## src/rtl/line_tracker_if.sv

```systemverilog
// Bundle between the line sensor pins and the drive/turn-decision side of line_tracker.
// The master drives the raw sensor bits; the slave returns the steering code and status flags.
interface line_tracker_if;
    logic [4:0] sens;
    logic [3:0] dirControl;
    logic       junction;
    logic       lineLost;

    modport master (
        output sens,
        input  dirControl,
        input  junction,
        input  lineLost
    );

    modport slave (
        input  sens,
        output dirControl,
        output junction,
        output lineLost
    );
endinterface

```

## src/rtl/line_tracker.sv

```systemverilog
// Line-sensor front end: 2-flop sync, tick-sampled debounce, pattern classification, line-loss FSM.
// Define LINE_TRACKER_SEARCH_EN to insert a timed SEARCH state between losing the line and halting.
module line_tracker #(
    parameter int unsigned SAMPLE_DIV   = 50_000,
    parameter int unsigned FILT_LEN     = 4,
    parameter int unsigned LOST_TIMEOUT = 200
) (
    input  logic          clk,
    input  logic          rst,
    line_tracker_if.slave bus
);
    localparam int unsigned       TICK_W    = (SAMPLE_DIV > 1) ? $clog2(SAMPLE_DIV) : 1;
    localparam logic [TICK_W-1:0] TICK_LAST = TICK_W'(SAMPLE_DIV - 1);
    localparam logic [3:0]        FILT_MAX  = 4'(FILT_LEN);
    localparam logic [3:0]        DC_HALT   = 4'b1111;
    localparam logic [4:0]        PAT_NONE  = 5'b00000;
    localparam logic [4:0]        PAT_ALL   = 5'b11111;

`ifdef LINE_TRACKER_SEARCH_EN
    localparam logic [15:0]       LOST_LAST = 16'(LOST_TIMEOUT - 1);

    typedef enum logic [1:0] {
        ST_TRACK  = 2'd0,
        ST_SEARCH = 2'd1,
        ST_HALT   = 2'd2
    } state_t;
`else
    typedef enum logic [1:0] {
        ST_TRACK  = 2'd0,
        ST_HALT   = 2'd2
    } state_t;
`endif

    logic [4:0]        sens_meta_reg;
    logic [4:0]        sens_sync_reg;
    logic [TICK_W-1:0] tick_cnt_reg;
    logic              tick;
    logic [4:0]        cand_reg;
    logic [4:0]        cand_next;
    logic [3:0]        stable_reg;
    logic [3:0]        stable_next;
    logic [3:0]        stable_inc;
    logic              accept;
    logic              cls_valid;
    logic [3:0]        cls_code;
    state_t            state_reg;
    state_t            state_next;
    logic [3:0]        dir_reg;
    logic [3:0]        dir_next;
    logic              junction_reg;
    logic              junction_next;
`ifdef LINE_TRACKER_SEARCH_EN
    logic [15:0]       lost_cnt_reg;
    logic [15:0]       lost_cnt_next;
`endif

    // Sensors are asynchronous to clk: two flops before anything looks at them.
    always_ff @(posedge clk or negedge rst) begin
        if (!rst) begin
            sens_meta_reg <= 5'b00000;
            sens_sync_reg <= 5'b00000;
        end else begin
            sens_meta_reg <= bus.sens;
            sens_sync_reg <= sens_meta_reg;
        end
    end

    assign tick = (tick_cnt_reg == TICK_LAST);

    always_ff @(posedge clk or negedge rst) begin
        if (!rst) begin
            tick_cnt_reg <= '0;
        end else if (tick) begin
            tick_cnt_reg <= '0;
        end else begin
            tick_cnt_reg <= tick_cnt_reg + TICK_W'(1);
        end
    end

    assign stable_inc = stable_reg + 4'd1;

    // Debounce: a pattern is accepted once when its run reaches FILT_LEN ticks;
    // the all-zero pattern keeps re-accepting while saturated so the loss timer can run.
    always_comb begin
        cand_next   = cand_reg;
        stable_next = stable_reg;
        accept      = 1'b0;
        if (tick) begin
            if (sens_sync_reg == cand_reg) begin
                if (stable_reg == FILT_MAX) begin
                    accept = (cand_reg == PAT_NONE);
                end else begin
                    stable_next = stable_inc;
                    accept      = (stable_inc == FILT_MAX);
                end
            end else begin
                cand_next   = sens_sync_reg;
                stable_next = 4'd1;
                accept      = (FILT_MAX == 4'd1);
            end
        end
    end

    always_ff @(posedge clk or negedge rst) begin
        if (!rst) begin
            cand_reg   <= 5'b00000;
            stable_reg <= 4'd0;
        end else begin
            cand_reg   <= cand_next;
            stable_reg <= stable_next;
        end
    end

    // The accepted pattern is always the current synchronized sample.
    always_comb begin
        cls_valid = 1'b1;
        cls_code  = 4'b0000;
        case (sens_sync_reg)
            5'b00100:           cls_code = 4'b0000;
            5'b01100, 5'b01000: cls_code = 4'b0101;
            5'b00110, 5'b00010: cls_code = 4'b1001;
            5'b11000, 5'b10000: cls_code = 4'b0110;
            5'b00011, 5'b00001: cls_code = 4'b1010;
            5'b11100, 5'b11110: cls_code = 4'b0111;
            5'b00111, 5'b01111: cls_code = 4'b1011;
            5'b11111:           cls_code = 4'b1111;
            default:            cls_valid = 1'b0;
        endcase
    end

`ifdef LINE_TRACKER_SEARCH_EN
    // Keep turning the way we last turned, but harder, while looking for the line.
    function automatic logic [3:0] search_code(input logic [1:0] turn);
        case (turn)
            2'b01:   return 4'b0110;
            2'b10:   return 4'b1010;
            2'b00:   return 4'b0000;
            default: return 4'b1111;
        endcase
    endfunction
`endif

    always_comb begin
        state_next    = state_reg;
        dir_next      = dir_reg;
        junction_next = 1'b0;
`ifdef LINE_TRACKER_SEARCH_EN
        lost_cnt_next = lost_cnt_reg;
`endif
        if (accept) begin
            if (sens_sync_reg == PAT_NONE) begin
                case (state_reg)
                    ST_TRACK: begin
`ifdef LINE_TRACKER_SEARCH_EN
                        state_next    = ST_SEARCH;
                        lost_cnt_next = 16'd0;
                        dir_next      = search_code(dir_reg[3:2]);
`else
                        state_next    = ST_HALT;
                        dir_next      = DC_HALT;
`endif
                    end
`ifdef LINE_TRACKER_SEARCH_EN
                    ST_SEARCH: begin
                        if (lost_cnt_reg == LOST_LAST) begin
                            state_next = ST_HALT;
                            dir_next   = DC_HALT;
                        end else begin
                            lost_cnt_next = lost_cnt_reg + 16'd1;
                        end
                    end
`endif
                    default: begin
                        state_next = state_reg;
                    end
                endcase
            end else if (cls_valid) begin
                state_next    = ST_TRACK;
                dir_next      = cls_code;
                junction_next = (sens_sync_reg == PAT_ALL);
            end
        end
    end

    always_ff @(posedge clk or negedge rst) begin
        if (!rst) begin
            state_reg    <= ST_TRACK;
            dir_reg      <= DC_HALT;
            junction_reg <= 1'b0;
`ifdef LINE_TRACKER_SEARCH_EN
            lost_cnt_reg <= 16'd0;
`endif
        end else begin
            state_reg    <= state_next;
            dir_reg      <= dir_next;
            junction_reg <= junction_next;
`ifdef LINE_TRACKER_SEARCH_EN
            lost_cnt_reg <= lost_cnt_next;
`endif
        end
    end

    assign bus.dirControl = dir_reg;
    assign bus.junction   = junction_reg;
    assign bus.lineLost   = (state_reg != ST_TRACK);

endmodule

```

## src/flat_wrapper.sv

```systemverilog
// flat-port wrapper written by rule: the top's interface ports become plain ports
module line_tracker_flat 
#(
    parameter int unsigned SAMPLE_DIV   = 50_000,
    parameter int unsigned FILT_LEN     = 4,
    parameter int unsigned LOST_TIMEOUT = 200
)
  (clk, rst, bus_sens, bus_dirControl, bus_junction, bus_lineLost);
  line_tracker_if bus_i ();
  input  logic clk;
  input  logic rst;
  input wire logic [$bits(bus_i.sens)-1:0] bus_sens;
  output wire logic [$bits(bus_i.dirControl)-1:0] bus_dirControl;
  output wire logic [$bits(bus_i.junction)-1:0] bus_junction;
  output wire logic [$bits(bus_i.lineLost)-1:0] bus_lineLost;
  assign bus_i.sens = bus_sens;
  assign bus_dirControl = bus_i.dirControl;
  assign bus_junction = bus_i.junction;
  assign bus_lineLost = bus_i.lineLost;
  line_tracker #(.SAMPLE_DIV(SAMPLE_DIV), .FILT_LEN(FILT_LEN), .LOST_TIMEOUT(LOST_TIMEOUT)) u_core (.clk(clk), .rst(rst), .bus(bus_i));
endmodule
```

## config.mk

```make
export PLATFORM = ihp-sg13g2
export DESIGN_NAME = line_tracker_flat
export DESIGN_NICKNAME = d
export VERILOG_FILES = /design/src/rtl/line_tracker_if.sv /design/src/rtl/line_tracker.sv /design/src/flat_wrapper.sv
export SDC_FILE = /design/constraint.sdc
export NUM_CORES = 1
export LEC_CHECK = 0
export BUFFER_PORTS_ARGS = -buffer_cell sg13g2_buf_4
export CORE_MARGIN = 35
export CORE_UTILIZATION = 44
export CTS_CLUSTER_DIAMETER = 80
export DETAILED_ROUTE_END_ITERATION = 16
export GPL_TIMING_DRIVEN = 0
export PLACE_DENSITY = 0.75
export SLEW_MARGIN = 20
export SYNTH_ARGS = -nofsm -noshare
export SYNTH_HDL_FRONTEND = slang
export SYNTH_SLANG_ARGS = --single-unit
```

## constraint.sdc

```tcl
create_clock -name clk -period 1.4 [get_ports clk]
set_input_delay 0.14 -clock clk [delete_from_list [all_inputs] [get_ports clk]]
set_output_delay 0.14 -clock clk [all_outputs]
set_load 0.03 [all_outputs]
```

==> flow_metrics.py <==
metrics = {
    "pwr": {
        "p_leak_nw": 253,
        "p_total_mw": 2.18,
        "peakVddDrop_mv": 4.65,
        "powerDensity_nw_per_um2": 531,
    },
    "clocking": {
        "htreeDepth": 3,
        "clk_pin_slew_ns": 0.04,
        "cts_sinks": 41,
        "clock_latency_ns": 0.23,
        "cts_made_buffers": 9,
        "clockBufferDepth": 2,
        "cts_root_buffer": "buf_4",
        "cts_setup_buffers": 0,
        "cts_tree": "built",
    },
    "setup_path": {
        "startpoint_type": "flop",
        "crit_required_ns": 1.52,
        "slowest_stage": "dfrbpq_1",
        "r2r-end": "u_core.bus.dirControl[3]$_DFFE_PN1P_",
        "worst-setup-path-type": "flop to flop",
        "crit_chain": "buf_8 > buf_2 > nor2_1 > a21o_1 > a221oi_1 > and4_1 > buf_4 > mux2_1",
        "critPathMaxFanout": 8,
        "slowest_delay_ns": 0.19,
        "end_kind": "flop",
        "reg2reg_from": "u_core.sens_sync_reg[0]$_DFF_PN0_",
        "reg2reg_depth": 8,
        "rrSetupSlack_ns": 0.05,
        "crit_arrival_ns": 1.47,
    },
    "yosys": {
        "ys.flop_type": "dfrbpq_1",
        "synth_common_cells": "41 x dfrbpq_1, 16 x nor2_1, 15 x inv_1, 14 x nand2_1, 13 x xnor2_1",
        "syn-num-nets": 196,
        "synth_area_leaders": "dfrbpq_1 56%, xnor2_1 5.3%, mux2_1 4.1%, nor2_1 3.2%, nand2_1 2.8%",
        "ys_seq_area_share_pct": 56.1,
        "ys_seq_elements": 41,
        "yosysTopAreaCellShare_pct": 56.1,
        "synth.most_common_cell": "dfrbpq_1",
        "netlist.top_cell.by_area": "dfrbpq_1",
        "syn_area_um2": 3580,
        "ys_warn_count": 1,
        "syn_area_per_cell_um2": 18.9,
        "synth.distinct_cells": 32,
        "synth_cells": 189,
    },
    "die": {
        "boundaryPins": 13,
        "rows": 23,
        "taps": 0,
        "coreArea_um2": 7800,
        "die_x_um": 160,
        "die_h_um": 160,
        "initial_core_util_pct": 45.8,
        "die_area_um2": 25700,
    },
    "timing": {
        "fmax_mhz": 741,
        "fanout_violations": 0,
        "fin_hold_ws_ns": 0.196,
        "setup_violations": 0,
        "post-route-min-period_ns": 1.35,
        "worst_slew_pin_slew_ns": 0.249,
        "finalHoldViolCount": 0,
        "drv_slew": 0,
        "rsz0062_at_grt": "no",
        "max-slew-margin-rel_pct": 90.1,
        "min_period_over_period_pct": 96.4,
        "tns_ns": 0,
        "skew_ns": 0.00430,
    },
    "layout": {
        "largest_reg_flops": 16,
        "final_util_pct": 52.6,
        "antennaDiodeCount": 0,
        "final_nets": 236,
        "drive_gt1_share_pct": 15.8,
        "syn2layout_area_growth_pct": 14.7,
        "instances_no_fill": 234,
        "num-fill-cells": 431,
    },
    "global_routing": {
        "grt_util_all_layers_pct": 2.91,
        "grt_pass1_wl_mm": 8.34,
        "grt_max_degree": 9,
        "antenna_found_initial": 0,
        "grt_pass1_vias": 1375,
        "overflow": 0,
    },
    "place": {
        "gp_congestion": 0.491,
        "place_inst": 213,
        "hpwl_mm": 3.89,
        "numPortBuffers": 12,
    },
    "min_path": {
        "hold_end": "u_core.sens_sync_reg[3]$_DFF_PN0_",
        "holdPathStages": 0,
        "min_path_type": "flop to flop",
        "hold_start": "u_core.sens_meta_reg[3]$_DFF_PN0_",
    },
    "routing": {
        "dr.pass1.iters": 4,
        "drt-vias-per-instance": 5.78,
        "routed_wl_mm": 5.26,
        "ant_nets": 0,
        "post-route-drc-count": 0,
        "vias": 1353,
        "drt_iter0_markers": 76,
        "wl_per_cell_um": 22.5,
    },
    "outcome": {
        "status": "finished clean",
    },
    "job": {
        "drv_cap": 0,
    },
}
[area by class of cell]
class / count / area, um^2 / area share, %
Buffer: 9 / 131 / 3.18
Clock buffer: 9 / 131 / 3.18
Clock inverter: 7 / 38.1 / 0.929
Inverter: 15 / 81.6 / 1.99
Multi-Input combinational cell: 124 / 1360 / 33.1
Sequential cell: 41 / 2010 / 49.0
Timing Repair Buffer: 29 / 356 / 8.67
[layer usage]
layer	vias to the layer above	wire length [um]	global-route usage (%)
Metal1	749	-	-
Metal2	582	2860	7.36
Metal3	22	2250	4.55
Metal4	0	153	0
Metal5	-	0	0
[timing repair]
| item | in CTS | in global routing |
|---|---|---|
| gates resized for setup | 2 | 3 |
| gates cloned | 0 | 0 |
| setup endpoints to repair | 4 | 4 |
| endpoints found under the hold margin | 5 | 0 |
| hold buffers | 5 | 0 |
[stage by stage]
step	worst slack, ns	instance area [um^2]
final	0.0497	4100
after global placement	0.126	3750
after CTS	0.0266	4090
after global routing	0.00141	4100
after floorplan	0.187	3580
after detailed placement	0.00200	3840
[critical path, delay by kind of cell (launching register included)]
family | cells | cell delay [ns]
AOI/OAI and AO/OA | 2 | 0.33
buffers and inverters | 3 | 0.30
DFF | 1 | 0.19
muxes | 1 | 0.16
and+or+nand+nor | 2 | 0.27
[layout by cell type (no fill, tap or decap), types with 2 or more instances in the layout]
| master | n |
|---|---|
| buf_4 | 24 |
| nand2b_1 | 6 |
| nand2_1 | 14 |
| o21ai_1 | 7 |
| buf_2 | 4 |
| nor4_1 | 3 |
| buf_1 | 11 |
| buf_8 | 3 |
| a21o_1 | 2 |
| dlygate4sd3_1 | 5 |
| nand3_1 | 7 |
| nor2_1 | 16 |
| a21oi_1 | 6 |
| nor3_1 | 5 |
| mux2_1 | 8 |
| and3_1 | 4 |
| nor4_2 | 2 |
| and2_1 | 6 |
| inv_1 | 22 |
| xnor2_1 | 13 |
| xor2_1 | 7 |
| nand4_1 | 2 |
| or2_1 | 3 |
| and4_1 | 3 |
| dfrbpq_1 | 41 |
| a22oi_1 | 3 |
[worst max-delay path by stage]
stage | startpoint | endpoint | cells past startpoint
after floorplan | u_core.tick_cnt_reg[0]$_DFF_PN0_ | u_core.bus.dirControl[3]$_DFFE_PN1P_ | 7
after global placement | u_core.tick_cnt_reg[0]$_DFF_PN0_ | u_core.bus.dirControl[2]$_DFFE_PN1P_ | 7
after detailed placement | u_core.sens_sync_reg[2]$_DFF_PN0_ | u_core.bus.dirControl[3]$_DFFE_PN1P_ | 8
after CTS | u_core.sens_sync_reg[3]$_DFF_PN0_ | u_core.bus.dirControl[2]$_DFFE_PN1P_ | 8
after global routing | u_core.sens_sync_reg[0]$_DFF_PN0_ | u_core.bus.dirControl[2]$_DFFE_PN1P_ | 8
final | u_core.sens_sync_reg[0]$_DFF_PN0_ | u_core.bus.dirControl[3]$_DFFE_PN1P_ | 8
[kinds of logic (layout without fill, tap and decap cells)]
| kind of cell | after synthesis | after routing | share of synthesized area [%] |
|---|---|---|---|
| buffers and inverters | 24 | 69 | 5.93 |
| and+or+nand+nor | 76 | 76 | 20.0 |
| xor gates and xnor gates | 20 | 20 | 8.11 |
| AOI/OAI and AO/OA | 20 | 20 | 5.73 |
| DFF | 41 | 41 | 56.1 |
| muxes | 8 | 8 | 4.06 |
[where the power goes]
part           internal, mW  switching (mW)
Combinational        0.0427          0.0429
Clock                 0.251           0.265
Sequential             1.57         0.00478
Total                  1.87           0.313
Note: power is estimated with default switching activity, not from simulation.
